### config.mk
export PLATFORM = ihp-sg13g2
export DESIGN_NAME = ds_integ_stage_flat
export DESIGN_NICKNAME = d
export VERILOG_FILES = /design/src/rtl/ds_pkg.sv /design/src/rtl/ds_integ_stage_if.sv /design/src/rtl/ds_sat_add.sv /design/src/rtl/ds_integ_stage.sv /design/src/flat_wrapper.sv
export SDC_FILE = /design/constraint.sdc
export NUM_CORES = 1
export LEC_CHECK = 0
export BUFFER_PORTS_ARGS = -buffer_cell sg13g2_buf_2
export CAP_MARGIN = 0
export CELL_PAD_IN_SITES_DETAIL_PLACEMENT = 0
export CELL_PAD_IN_SITES_GLOBAL_PLACEMENT = 1
export CORE_MARGIN = 24
export CORE_UTILIZATION = 41
export DETAILED_ROUTE_END_ITERATION = 6
export GPL_TIMING_DRIVEN = 0
export PLACE_DENSITY = 0.81
export SLEW_MARGIN = 30
export SYNTH_ARGS = -nofsm -noshare
export SYNTH_HDL_FRONTEND = slang
export SYNTH_SLANG_ARGS = --single-unit
### constraint.sdc
create_clock -name clk -period 2.8 [get_ports clk]
set_input_delay 0.56 -clock clk [delete_from_list [all_inputs] [get_ports clk]]
set_output_delay 0.56 -clock clk [all_outputs]
set_load 0.1 [all_outputs]
### src/rtl/ds_pkg.sv
// -----------------------------------------------------------------------------
// ds_pkg
// Shared definitions for the delta-sigma loop stages: datapath width,
// saturation limits, default feedback level, overload defaults, the
// integrator state enum and small arithmetic helpers.
// -----------------------------------------------------------------------------
package ds_pkg;

    // Datapath width (two's complement), fixed across all coefficient stages.
    localparam int W  = 41;
    // Extended width used for one integration step: two guard bits are enough
    // for the sum of three W-bit operands.
    localparam int WX = W + 2;

    localparam logic signed [W-1:0] SAT_MAX = {1'b0, {(W-1){1'b1}}};  //  2^40 - 1
    localparam logic signed [W-1:0] SAT_MIN = {1'b1, {(W-1){1'b0}}};  // -2^40

    // Quantizer feedback magnitude, 2^36.
    localparam logic signed [W-1:0] FB_LEVEL_DEFAULT = W'(64'sd68719476736);

    localparam int OVL_N_DEFAULT    = 4;
    localparam int OVL_HOLD_DEFAULT = 16;

    // Overload event counter width and its ceiling.
    localparam int               CNT_W   = 8;
    localparam logic [CNT_W-1:0] CNT_MAX = '1;

    typedef enum logic {
        RUN     = 1'b0,
        RECOVER = 1'b1
    } integ_state_e;

    // Sign-extend a datapath word to the step width.
    function automatic logic signed [WX-1:0] sext_wx(input logic signed [W-1:0] v);
        return {{(WX-W){v[W-1]}}, v};
    endfunction

    // Increment that sticks at the counter ceiling.
    function automatic logic [CNT_W-1:0] sat_inc(input logic [CNT_W-1:0] v);
        return (v == CNT_MAX) ? v : v + 1'b1;
    endfunction

endpackage

### src/rtl/ds_integ_stage_if.sv
// -----------------------------------------------------------------------------
// ds_integ_stage_if
// Bundle of the integrator stage control/data signals.
//   master : drives ce, clr, in, fb; observes the stage outputs.
//   slave  : the integrator itself; consumes ce/clr/in/fb and drives
//            out, out_valid, sat, recovering, ovf, ovf_cnt.
// -----------------------------------------------------------------------------
interface ds_integ_stage_if;
    import ds_pkg::*;

    logic                 ce;          // sample strobe
    logic                 clr;         // synchronous clear of all state
    logic signed [W-1:0]  in;          // scaled sample from coefficient stage
    logic                 fb;          // quantizer output (1 -> subtract level)

    logic signed [W-1:0]  out;         // integrator state
    logic                 out_valid;   // pulse, cycle after each accepted ce
    logic                 sat;         // last step clamped
    logic                 recovering;  // in the recovery window
    logic                 ovf;         // sticky overload flag
    logic [CNT_W-1:0]     ovf_cnt;     // overload event count, saturating

    modport master (
        output ce, clr, in, fb,
        input  out, out_valid, sat, recovering, ovf, ovf_cnt
    );

    modport slave (
        input  ce, clr, in, fb,
        output out, out_valid, sat, recovering, ovf, ovf_cnt
    );

endinterface

### src/rtl/ds_sat_add.sv
// -----------------------------------------------------------------------------
// ds_sat_add
// Combinational integration step: acc + in -/+ LEVEL evaluated in W+2 bits,
// then clamped to the W-bit signed range.
//   acc_i : current integrator state
//   in_i  : scaled input sample
//   sub_i : 1 -> subtract LEVEL, 0 -> add LEVEL
//   sum_o : clamped result
//   sat_o : 1 when the result was clamped
// -----------------------------------------------------------------------------
module ds_sat_add
    import ds_pkg::*;
#(
    parameter logic signed [W-1:0] LEVEL = FB_LEVEL_DEFAULT
) (
    input  logic signed [W-1:0] acc_i,
    input  logic signed [W-1:0] in_i,
    input  logic                sub_i,
    output logic signed [W-1:0] sum_o,
    output logic                sat_o
);

    logic signed [WX-1:0] acc_x;
    logic signed [WX-1:0] in_x;
    logic signed [WX-1:0] lvl_x;
    logic signed [WX-1:0] sum_x;
    // Sign bit plus the two guard bits; the value fits in W bits only when
    // all of these agree.
    logic [WX-W:0]        top_bits;

    always_comb begin
        acc_x    = sext_wx(acc_i);
        in_x     = sext_wx(in_i);
        lvl_x    = sext_wx(LEVEL);
        sum_x    = sub_i ? (acc_x + in_x - lvl_x) : (acc_x + in_x + lvl_x);
        top_bits = sum_x[WX-1:W-1];

        sum_o = sum_x[W-1:0];
        sat_o = 1'b0;
        if ((top_bits != '0) && (top_bits != '1)) begin
            sat_o = 1'b1;
            sum_o = sum_x[WX-1] ? SAT_MIN : SAT_MAX;
        end
    end

endmodule

### src/rtl/ds_integ_stage.sv
// -----------------------------------------------------------------------------
// ds_integ_stage
// Saturating integrator of the delta-sigma loop with overload recovery.
// Each ce adds the scaled sample and the -/+FB_LEVEL feedback to the state.
// OVL_N consecutive clamped steps declare overload: the state is zeroed and
// held there for OVL_HOLD strobes before integration resumes.
//   clk, rst_n : clock, asynchronous active-low reset
//   bus        : slave side of ds_integ_stage_if (ce, clr, in, fb in;
//                out, out_valid, sat, recovering, ovf, ovf_cnt out)
// -----------------------------------------------------------------------------
module ds_integ_stage
    import ds_pkg::*;
#(
    parameter logic signed [W-1:0] FB_LEVEL = FB_LEVEL_DEFAULT,
    parameter int                  OVL_N    = OVL_N_DEFAULT,
    parameter int                  OVL_HOLD = OVL_HOLD_DEFAULT
) (
    input  logic                clk,
    input  logic                rst_n,
    ds_integ_stage_if.slave     bus
);

    localparam int RUN_W  = (OVL_N    > 1) ? $clog2(OVL_N)    : 1;
    localparam int HOLD_W = (OVL_HOLD > 1) ? $clog2(OVL_HOLD) : 1;
    localparam logic [RUN_W-1:0]  RUN_LAST  = RUN_W'(OVL_N - 1);
    localparam logic [HOLD_W-1:0] HOLD_LAST = HOLD_W'(OVL_HOLD - 1);

    integ_state_e         state_q,     state_d;
    logic signed [W-1:0]  out_q,       out_d;
    logic                 out_valid_q, out_valid_d;
    logic                 sat_q,       sat_d;
    logic                 ovf_q,       ovf_d;
    logic [CNT_W-1:0]     ovf_cnt_q,   ovf_cnt_d;
    logic [RUN_W-1:0]     sat_run_q,   sat_run_d;
    logic [HOLD_W-1:0]    hold_cnt_q,  hold_cnt_d;

    logic signed [W-1:0]  step_sum;
    logic                 step_sat;

    ds_sat_add #(
        .LEVEL (FB_LEVEL)
    ) u_sat_add (
        .acc_i (out_q),
        .in_i  (bus.in),
        .sub_i (bus.fb),
        .sum_o (step_sum),
        .sat_o (step_sat)
    );

    always_comb begin
        state_d     = state_q;
        out_d       = out_q;
        out_valid_d = 1'b0;
        sat_d       = sat_q;
        ovf_d       = ovf_q;
        ovf_cnt_d   = ovf_cnt_q;
        sat_run_d   = sat_run_q;
        hold_cnt_d  = hold_cnt_q;

        if (bus.clr) begin
            // Clear wins over a simultaneous ce: no step, no valid pulse.
            state_d    = RUN;
            out_d      = '0;
            sat_d      = 1'b0;
            ovf_d      = 1'b0;
            ovf_cnt_d  = '0;
            sat_run_d  = '0;
            hold_cnt_d = '0;
        end else if (bus.ce) begin
            out_valid_d = 1'b1;
            case (state_q)
                RUN: begin
                    out_d = step_sum;
                    sat_d = step_sat;
                    if (!step_sat) begin
                        sat_run_d = '0;
                    end else if (sat_run_q == RUN_LAST) begin
                        // This clamped step completes the overload run: drop
                        // the state to zero in the same cycle as the switch.
                        out_d      = '0;
                        sat_run_d  = '0;
                        hold_cnt_d = '0;
                        state_d    = RECOVER;
                        ovf_d      = 1'b1;
                        ovf_cnt_d  = sat_inc(ovf_cnt_q);
                    end else begin
                        sat_run_d = sat_run_q + 1'b1;
                    end
                end
                RECOVER: begin
                    // Input and feedback are ignored while the loop settles.
                    out_d = '0;
                    sat_d = 1'b0;
                    if (hold_cnt_q == HOLD_LAST) begin
                        state_d    = RUN;
                        hold_cnt_d = '0;
                    end else begin
                        hold_cnt_d = hold_cnt_q + 1'b1;
                    end
                end
            endcase
        end
    end

    always_ff @(posedge clk or negedge rst_n) begin
        if (!rst_n) begin
            state_q     <= RUN;
            out_q       <= '0;
            out_valid_q <= 1'b0;
            sat_q       <= 1'b0;
            ovf_q       <= 1'b0;
            ovf_cnt_q   <= '0;
            sat_run_q   <= '0;
            hold_cnt_q  <= '0;
        end else begin
            state_q     <= state_d;
            out_q       <= out_d;
            out_valid_q <= out_valid_d;
            sat_q       <= sat_d;
            ovf_q       <= ovf_d;
            ovf_cnt_q   <= ovf_cnt_d;
            sat_run_q   <= sat_run_d;
            hold_cnt_q  <= hold_cnt_d;
        end
    end

    assign bus.out        = out_q;
    assign bus.out_valid  = out_valid_q;
    assign bus.sat        = sat_q;
    assign bus.recovering = (state_q == RECOVER);
    assign bus.ovf        = ovf_q;
    assign bus.ovf_cnt    = ovf_cnt_q;

endmodule

### src/flat_wrapper.sv
// flat-port wrapper written by rule: the top's interface ports become plain ports
module ds_integ_stage_flat import ds_pkg::*;
#(
    parameter logic signed [W-1:0] FB_LEVEL = FB_LEVEL_DEFAULT,
    parameter int                  OVL_N    = OVL_N_DEFAULT,
    parameter int                  OVL_HOLD = OVL_HOLD_DEFAULT
)
  (clk, rst_n, bus_ce, bus_clr, bus_in, bus_fb, bus_out, bus_out_valid, bus_sat, bus_recovering, bus_ovf, bus_ovf_cnt);
  ds_integ_stage_if bus_i ();
  input  logic clk;
  input  logic rst_n;
  input wire logic [$bits(bus_i.ce)-1:0] bus_ce;
  input wire logic [$bits(bus_i.clr)-1:0] bus_clr;
  input wire logic [$bits(bus_i.in)-1:0] bus_in;
  input wire logic [$bits(bus_i.fb)-1:0] bus_fb;
  output wire logic [$bits(bus_i.out)-1:0] bus_out;
  output wire logic [$bits(bus_i.out_valid)-1:0] bus_out_valid;
  output wire logic [$bits(bus_i.sat)-1:0] bus_sat;
  output wire logic [$bits(bus_i.recovering)-1:0] bus_recovering;
  output wire logic [$bits(bus_i.ovf)-1:0] bus_ovf;
  output wire logic [$bits(bus_i.ovf_cnt)-1:0] bus_ovf_cnt;
  assign bus_i.ce = bus_ce;
  assign bus_i.clr = bus_clr;
  assign bus_i.in = bus_in;
  assign bus_i.fb = bus_fb;
  assign bus_out = bus_i.out;
  assign bus_out_valid = bus_i.out_valid;
  assign bus_sat = bus_i.sat;
  assign bus_recovering = bus_i.recovering;
  assign bus_ovf = bus_i.ovf;
  assign bus_ovf_cnt = bus_i.ovf_cnt;
  ds_integ_stage #(.FB_LEVEL(FB_LEVEL), .OVL_N(OVL_N), .OVL_HOLD(OVL_HOLD)) u_core (.clk(clk), .rst_n(rst_n), .bus(bus_i));
endmodule
==> metrics, run 1 <==
fin. max-slew vios 0; Reg-to-Reg End u_core.bus.out[17]$_DFFE_PN0P_; Die X 215 um; Final WS setup -0.145 ns; initial antenna violation count 0; period utilisation layout 1.05; pwr dens 526 mW/mm2; worst hold path type reg2reg; global route overflow 0; core area 0.0271 mm2; max-fanout violation count 1; CTS tree done; Vias 7460; clk sinks 59; share of post-route cells with drive strength above 1 0.203; critical path's most frequent cell buf_2; clk buf depth 2; synth warn 1; critical path data required time 2.98 ns; Hold EP u_core.bus.ovf$_DFFE_PN0P_; Max Clock Skew 0.0147 ns; DR iter-0 viols 380; row count 43; Largest stage delay, worst path 0.23 ns; Syn Inst Count 919; worst relative slew slack 0.867; Synth area leaders dfrbpq_1 (25%), o21ai_1 (8.0%), xnor2_1 (7.0%), nand3_1 (6.4%), a21oi_1 (5.8%); worst r2r path cells 23; Final setup viols 44; setup slack, reg-to-reg -0.07 ns; cell taking the most area after synthesis dfrbpq_1; HP Start u_core.bus.ovf$_DFFE_PN0P_; setup slack at placement -1.30 ns; WHS Path Cells 2; Setup crit end kind flop; Static Leakage 827 nW; RSZ-0062 raised after global routing true; TritonRoute pass-1 iters 4; overall power consumption 0.00809 W; synth unique cells 32; Worst-Skew Late Latency 0.31 ns; Yosys top cell area share 0.253; DRC Markers 0; largest net degree at the start of global routing 17; initial core utilization 0.421; n_taps 0; port bufs 71; register area 0.00290 mm2; fmax 340 MHz; Total Wirelength 32400 um; Tmin final 2.95 ns; worst reg2reg path startpoint u_core.bus.out[20]$_DFFE_PN0P_; number of global-route vias before repair 7237; gpl congestion 0.488; Critical Path Fanout Max 8; filler cell count 1609; Synth Area per Inst 12.4 um2; count of final hold-check violations 0; area grow syn2layout 34.9%; Post-Syn Area 0.0114 mm2; root buf cell buf_8; Seq/Total Area, Yosys 0.253; # nets final 1205; Mapped Nets 965; Multi-input gate area 0.00766 mm2; DP HPWL 24100 um; Avg WL per Cell 27.6 um; CP max-delay cell or4_1; Ports 99; Max VDD drop 7.15 mV; ANT cells 0; clock-pin slew on the worst setup and hold paths 0.03 ns; startpoint types input port; status complete, but fails checks; die height 215 um; Synth Register Bits 59; H-tree depth 4; post-route ant nets 0; Crit Path Class in2reg; commonest non-fill, non-tap cell in the layout buf_1; global-route wire length before repair 47800 um; failing checks fanout limit, setup timing; CP arrival 3.12 ns; overall routing resource usage 0.0907; total die area 0.0461 mm2; most frequent cells in the layout buf_1 (174), buf_2 (104), o21ai_1 (101); Inserted Clock Buffers 17; Slew @ Worst Pin 0.333 ns; detail-routed via count per cell 6.37; Critical Path, Cell by Cell buf_2 -> buf_8 -> xor2_1 -> nand4_1 -> buf_2 -> nor4_2 -> and2_1 -> a21oi_2 -> buf_2 -> a21oi_2 -> nor4_2 -> or4_1 -> o21ai_1 -> a22oi_1 -> xnor2_1 -> buf_2 -> buf_2 -> nor2_2 -> buf_8 -> buf_16 -> buf_16 -> buf_16 -> nand3b_1 -> nand3_1; Max Cap Viol 0
==> cells by family (layout without fill, tap and decap cells) <==
logic type / count (synthesis) / after routing / synth area share
flip-flops: 59 / 59 / 0.253
buffers and inverters: 142 / 395 / 0.106
AND/OR/NAND/NOR: 402 / 402 / 0.331
AO/OA/AOI/OAI: 240 / 240 / 0.213
XOR/XNOR: 74 / 74 / 0.0942
multiplexers: 2 / 2 / 0.00318
==> critical path: cells and delay by family <==
family          cells  cell delay, ns
simple gates        8            0.96
buf+inv            10            0.87
compound gates      4            0.43
xor+xnor            2            0.27
==> routing by layer <==
| layer | track usage | routed length [um] |
|---|---|---|
| Metal4 | 0.00338 | 1500 |
| Metal2 | 0.218 | 16500 |
| Metal5 | 0 | 0 |
| Metal3 | 0.149 | 14400 |
==> worst max path at each step <==
stage / start / to / cells past startpoint
after floorplan: bus_in[10] / u_core.bus.out[13]$_DFFE_PN0P_ / 18
after global placement: bus_in[16] / u_core.bus.out[35]$_DFFE_PN0P_ / 18
after detailed placement: bus_in[20] / u_core.bus.out[35]$_DFFE_PN0P_ / 20
after CTS: bus_in[16] / u_core.bus.out[35]$_DFFE_PN0P_ / 20
after global routing: u_core.bus.out[20]$_DFFE_PN0P_ / u_core.bus.out[35]$_DFFE_PN0P_ / 22
final: bus_in[20] / u_core.bus.out[17]$_DFFE_PN0P_ / 24
==> per-stage QoR <==
stage	std cells	area (um2)	hold WS (ns)	util	setup TNS, ns
floorplan	919	11400	0.306	-	0
global placement	990	12100	0.287	0.446	-26.50
detailed placement	1045	12500	0.287	0.461	-55.87
CTS	1127	14300	0.297	0.528	-0.0662
global route	1172	15400	0.319	0.569	-10.25
finish	1172	15400	0.301	0.569	-4.42
==> synth_stat cells <==
master / number
o21ai_1: 101
nand3_1: 81
a21oi_1: 73
buf_1: 70
dfrbpq_1: 59
nand2_1: 56
nor3_1: 55
xnor2_1: 55
nor2_1: 50
inv_1: 42
a21o_1: 29
nand3b_1: 29
or2_1: 24
a221oi_1: 20
and2_1: 19
xor2_1: 19
buf_2: 17
a22oi_1: 16
nand2b_1: 16
nand4_1: 13
or3_1: 13
nor2b_1: 12
nor4_1: 12
and3_1: 8
or4_1: 8
buf_4: 6
and4_1: 4
buf_8: 4
buf_16: 3
mux2_1: 2
nor4_2: 2
a21oi_2: 1
==> cell type report <==
| cell class | count | area share |
|---|---|---|
| Sequential cell | 59 | 0.188 |
| Clock buffer | 27 | 0.0534 |
| Inverter | 42 | 0.0150 |
| Timing Repair Buffer | 232 | 0.170 |
| Multi-Input combinational cell | 718 | 0.497 |
| Clock inverter | 5 | 0.00177 |
| Buffer | 89 | 0.0745 |
==> flip-flops by register name (all words and copies together) (netlist names) <==
register / count
u_core.bus.recovering: 1
u_core.bus.ovf: 1
u_core.bus.out: 41
u_core.sat_run_q: 2
u_core.bus.out_valid: 1
u_core.bus.ovf_cnt: 8
u_core.bus.sat: 1
u_core.hold_cnt_q: 4
==> power by group <==
part | internal [W] | switching (W)
sequential | 0.00152 | 0.000113
combinational | 0.00233 | 0.00286
clock | 0.000900 | 0.000370
==> repair_timing <==
action / in CTS / in global routing
pin swaps: 61 / 86
setup endpoints to repair: 57 / 57
resized for setup: 93 / 93
setup buffers: 59 / 54
hold buffers: 0 / 0
endpoints found under the hold margin: 0 / 0
No activity file was read; power rests on OpenSTA's default activity.
==> inputs of run 2 (changes only) <==
Settings changed: CORE_UTILIZATION 41 to 49, PLACE_DENSITY 0.81 to 0.91, RECOVER_POWER set to 25.
Clock period 2.8 ns to 3.77 ns, I/O delays scaled along.
==> metrics, run 2 (synthesis results as in run 1) <==
Critical Path Fanout Max 8 (unchanged); overall routing resource usage 0.0967 (+0.00598); CP max-delay cell nand4_1; CP top delay family buffers and inverters; Avg WL per Cell 27.1 um (-1.8%); Worst-Skew Late Latency 0.30 ns (about the same); root buf cell buf_8; commonest non-fill, non-tap cell in the layout buf_1; worst relative slew slack 0.883 (+0.0159); Final setup viols 0 (-100%); Max Clock Skew 0.00931 ns (-0.00542 ns); clk buf depth 2 (unchanged); global-route wire length before repair 44500 um (-7.0%); fin. max-slew vios 0 (unchanged); area grow syn2layout 16.7%; Die X 201 um (-6.6%); worst r2r path cells 20 (-13%); die height 201 um (-6.6%); setup slack at placement -0.529 ns (+0.766 ns); failing checks fanout limit; H-tree depth 4 (unchanged); Max VDD drop 7.60 mV (+6.3%); Crit Path Class in2reg; filler cell count 1329 (-17%); critical path data required time 3.94 ns (+0.96 ns); initial antenna violation count 0 (unchanged); status complete, but fails checks; core area 0.0224 mm2 (-17%); DP HPWL 23100 um (-4.1%); Critical Path Stages 21 (-13%); DR iter-0 viols 516 (+36%); Critical Path, Cell by Cell buf_1 -> buf_1 -> a21oi_1 -> o21ai_1 -> nor3_1 -> nand3_1 -> nand4_1 -> a21oi_1 -> a22oi_1 -> buf_1 -> or4_1 -> o21ai_1 -> a22oi_1 -> xnor2_1 -> nor2_1 -> buf_4 -> buf_2 -> buf_4 -> buf_2 -> nand3_1 -> nand3_1; max reg flops 41 (unchanged); Static Leakage 634 nW (-23%); ANT cells 0 (unchanged); port bufs 71 (unchanged); number of global-route vias before repair 6771 (-6.4%); initial core utilization 0.509 (+0.0872); # nets final 1114 (-7.6%); most frequent cells in the layout buf_1 (120), o21ai_1 (101), buf_2 (96); Vias 6999 (-6.2%); CP arrival 3.73 ns (+0.61 ns); row count 39 (-9.3%); register area 0.00289 mm2 (-0.31%); final std cells w/o fill 1071 (-8.6%); Tmin final 3.56 ns; detail-routed via count per cell 6.54 (+2.7%); gpl congestion 0.507 (+3.9%); pwr dens 373 mW/mm2 (-29%); global route overflow 0 (unchanged); setup slack, reg-to-reg 0.42 ns (+0.49 ns); WHS Path Cells 2 (unchanged); Multi-input gate area 0.00734 mm2 (-4.1%); period utilisation layout 0.945; TritonRoute pass-1 iters 5 (+1); max-fanout violation count 1 (unchanged); startpoint types input port; largest net degree at the start of global routing 17 (unchanged); count of final hold-check violations 0 (unchanged); CP Buf/Inv Count 7 (-3); CTS tree done; Largest stage delay, worst path 0.25 ns (+0.02 ns); DRC Markers 0 (unchanged); Ports 99 (unchanged); Setup crit end kind flop; Max Cap Viol 0 (unchanged); fmax 281 MHz; Final WS setup 0.208 ns (+0.353 ns); worst hold path type reg2reg; DP Cell Count 1046 (+0.096%); n_taps 0 (unchanged); Total Wirelength 29100 um (-10%); clock-pin slew on the worst setup and hold paths 0.03 ns (about the same); total die area 0.0402 mm2 (-13%); clk sinks 59 (unchanged); share of post-route cells with drive strength above 1 0.124 (-0.0789); post-route ant nets 0 (unchanged); Inserted Clock Buffers 17 (unchanged); Slew @ Worst Pin 0.293 ns (-0.0398 ns)
[run 2: worst min-delay path, cell delays in order, from the launching register on]
cell      delay, ns
dfrbpq_1       0.17
inv_1          0.03
a21oi_1        0.05
[run 2: cell type report]
type                    count  area share
repair buffers            130      0.0822
inverters                  42      0.0172
flip-flops and latches     59       0.217
clock buffers              17      0.0563
plain buffers             100      0.0736
clock inverters             5     0.00204
multi-input cells         718       0.552
[run 2: per-layer routing]
metal | up-vias | global-route usage | wire, um
Metal1 | 3570 | - | -
Metal2 | 3194 | 0.236 | 14500
Metal3 | 233 | 0.158 | 13300
Metal4 | 2 | 0.00167 | 1260
Metal5 | - | 0 | 27
[run 2: where the power goes]
part	internal, W	switching (W)	total (W)
Clock	0.000638	0.000264	0.000903
Combinational	0.00101	0.00187	0.00287
Sequential	0.00112	0.0000672	0.00119
[run 2: path summary, 6_finish.rpt]
check / from / to
min reg2reg: u_core.bus.ovf$_DFFE_PN0P_ / u_core.bus.ovf$_DFFE_PN0P_
min in group asynchronous: rst_n / u_core.sat_run_q[0]$_DFFE_PN0P_
max reg2reg: u_core.bus.out[22]$_DFFE_PN0P_ / u_core.bus.out[26]$_DFFE_PN0P_
min: u_core.bus.ovf$_DFFE_PN0P_ / u_core.bus.ovf$_DFFE_PN0P_
max: bus_in[35] / u_core.bus.out[26]$_DFFE_PN0P_
max in group asynchronous: rst_n / u_core.bus.out[29]$_DFFE_PN0P_
[run 2: through the flow]
| stage | TNS, ns | total power [W] | hold WS (ns) | utilization | instance area, um2 |
|---|---|---|---|---|---|
| after floorplan | 0 | 0.00338 | 0.306 | - | 11400 |
| after global placement | 0 | 0.00391 | 0.282 | 0.537 | 12100 |
| after detailed placement | -15.49 | 0.00402 | 0.285 | 0.555 | 12500 |
| after CTS | 0 | 0.00495 | 0.294 | 0.591 | 13300 |
| after global routing | -0.0283 | 0.00524 | 0.321 | 0.593 | 13300 |
| final | 0 | 0.00496 | 0.289 | 0.593 | 13300 |
[run 2: timing repair]
action                     CTS  global route
pin swaps                    1             9
resized for setup            7             7
hold buffers                 0             0
setup buffers                0             3
setup endpoints to repair   31            31
==> inputs of run 3 (changes only) <==
Settings changed: CORE_MARGIN 24 to unset.
==> metrics, run 3 (synthesis results as in run 1) <==
status complete, but fails checks; failing checks fanout limit; number of global-route vias before repair 6737 (-0.50%); CTS tree done; Setup crit end kind flop; Multi-input gate area 0.00732 mm2 (-0.30%); DR iter-0 viols 530 (+2.7%); global route overflow 0 (unchanged); count of final hold-check violations 0 (unchanged); clock-pin slew on the worst setup and hold paths 0.03 ns (about the same); die height 188 um (-6.5%); fmax 278 MHz (-1.1%); routed wl Metal4 1260 um (-0.40%); Final setup viols 0 (unchanged); area grow syn2layout 16.9%; Die X 188 um (-6.5%); Max VDD drop 8.14 mV (+7.1%); Metal3 routed WL 13000 um (-2.1%); initial antenna violation count 0 (unchanged); DP Cell Count 1046 (unchanged); global-route wire length before repair 43900 um (-1.3%); pwr dens 373 mW/mm2 (about the same); gpl congestion 0.498 (-1.8%); CP arrival 3.76 ns (+0.03 ns); filler cell count 1340 (+0.83%); Ports 99 (unchanged); DRC Markers 0 (unchanged); Vias 6993 (-0.086%); critical path data required time 3.93 ns (about the same); Critical Path Fanout Max 8 (unchanged); core area 0.0224 mm2 (unchanged); Avg WL per Cell 26.3 um (-3.2%); detail-routed via count per cell 6.49 (-0.64%); Slew @ Worst Pin 0.308 ns (+0.0146 ns); Hold Slack 0.294 ns (+0.00489 ns); clk sinks 59 (unchanged); # nets final 1120 (+0.54%); clk buf depth 2 (unchanged); root buf cell buf_8; share of post-route cells with drive strength above 1 0.121 (-0.00348); Static Leakage 632 nW (-0.43%); max reg flops 41 (unchanged); Tmin final 3.60 ns (+0.0398 ns); initial core utilization 0.509 (unchanged); DP HPWL 22200 um (-4.2%); largest net degree at the start of global routing 17 (unchanged); Inserted Clock Buffers 17 (unchanged); hold_buf cts 0 (unchanged); ANT cells 0 (unchanged); total die area 0.0352 mm2 (-13%); Routed Metal2 length 14000 um (-3.1%); register area 0.00289 mm2 (unchanged); n_taps 0 (unchanged); final std cells w/o fill 1077 (+0.56%); Crit Path Class in2reg; port bufs 71 (unchanged); fin. max-slew vios 0 (unchanged); most frequent cells in the layout buf_1 (127), o21ai_1 (101), buf_2 (95); worst relative slew slack 0.877 (-0.00583); H-tree depth 4 (unchanged); startpoint types input port; Worst-Skew Late Latency 0.30 ns (about the same); overall routing resource usage 0.106 (+0.00979); TritonRoute pass-1 iters 5 (unchanged); Max Clock Skew 0.00910 ns (-0.000208 ns); commonest non-fill, non-tap cell in the layout buf_1; Total Wirelength 28300 um (-2.6%); row count 39 (unchanged); post-route ant nets 0 (unchanged); Max Cap Viol 0 (unchanged); worst hold path type reg2reg; period utilisation layout 0.955 (+0.0106); max-fanout violation count 1 (unchanged)
## run 3: changes by cell type in the layout (fill, tap and decap cells not counted)
cell,delta
buf_1,+7
nor4_1,+2
nor4_2,-2
buf_2,-1
## run 3: cell type report
cell class              count  area share
flip-flops and latches     59       0.217
inverters                  42      0.0171
multi-input cells         718       0.549
repair buffers            136      0.0852
clock inverters             5     0.00204
clock buffers              17      0.0562
plain buffers             100      0.0735
## run 3: worst max-delay path, stage by stage
cell and delay, ns:
buf_2 0.07, buf_1 0.17, xor2_1 0.19, nand4_1 0.12, buf_2 0.12, nor4_1 0.17
a221oi_1 0.10, buf_1 0.15, a21o_1 0.16, a21oi_1 0.10, or2_1 0.09, buf_1 0.13
nand4_1 0.21, a22oi_1 0.17, xnor2_1 0.18, buf_8 0.12, buf_2 0.18, buf_16 0.12
buf_2 0.16, nor3_1 0.08, o21ai_1 0.10, nand3_1 0.11
## run 3: path summary, 6_finish.rpt
check                                                    endpoint                           start  slack [ns]  cells after the start
min in group asynchronous       u_core.bus.ovf_cnt[6]$_DFFE_PN0P_                           rst_n        0.95                      3
worst max-delay path               u_core.bus.out[32]$_DFFE_PN0P_                      bus_in[20]        0.17                     22
worst min register to register         u_core.bus.ovf$_DFFE_PN0P_      u_core.bus.ovf$_DFFE_PN0P_        0.29                      2
worst min-delay path                   u_core.bus.ovf$_DFFE_PN0P_      u_core.bus.ovf$_DFFE_PN0P_        0.29                      2
max in group asynchronous          u_core.bus.out[34]$_DFFE_PN0P_                           rst_n        2.38                      4
worst max register to register     u_core.bus.out[32]$_DFFE_PN0P_  u_core.bus.out[22]$_DFFE_PN0P_        0.42                     22
## run 3: what timing repair did
| action | CTS | global route |
|---|---|---|
| pin swaps | 0 | 9 |
| endpoints found under the setup margin | 31 | 33 |
| setup buffers | 0 | 9 |
| resized for setup | 4 | 5 |
## run 3: routing by layer
| layer | vias to the layer above | part of all wire | global-route usage |
|---|---|---|---|
| Metal5 | - | 0.00014 | 0 |
| Metal4 | 2 | 0.044 | 0.00201 |
| Metal3 | 189 | 0.46 | 0.173 |
| Metal2 | 3230 | 0.50 | 0.260 |
| Metal1 | 3572 | - | - |
## run 3: through the flow
stage | area (um2) | TNS (ns) | total power [W] | setup WS, ns | util
2_1_floorplan | 11400 | 0 | 0.00338 | 0.718 | -
3_3_place_gp | 12100 | 0 | 0.00391 | 0.115 | 0.537
3_5_place_dp | 12500 | -13.65 | 0.00401 | -0.469 | 0.555
4_1_cts | 13200 | 0 | 0.00493 | 0.0316 | 0.590
5_1_grt | 13300 | -0.0320 | 0.00523 | -0.0165 | 0.594
6_report | 13300 | 0 | 0.00497 | 0.168 | 0.594
## run 3: where the power goes
part / total, W / switching (W) / internal [W]
Clock: 0.000899 / 0.000260 / 0.000638
Combinational: 0.00288 / 0.00186 / 0.00101
Sequential: 0.00119 / 0.0000717 / 0.00112
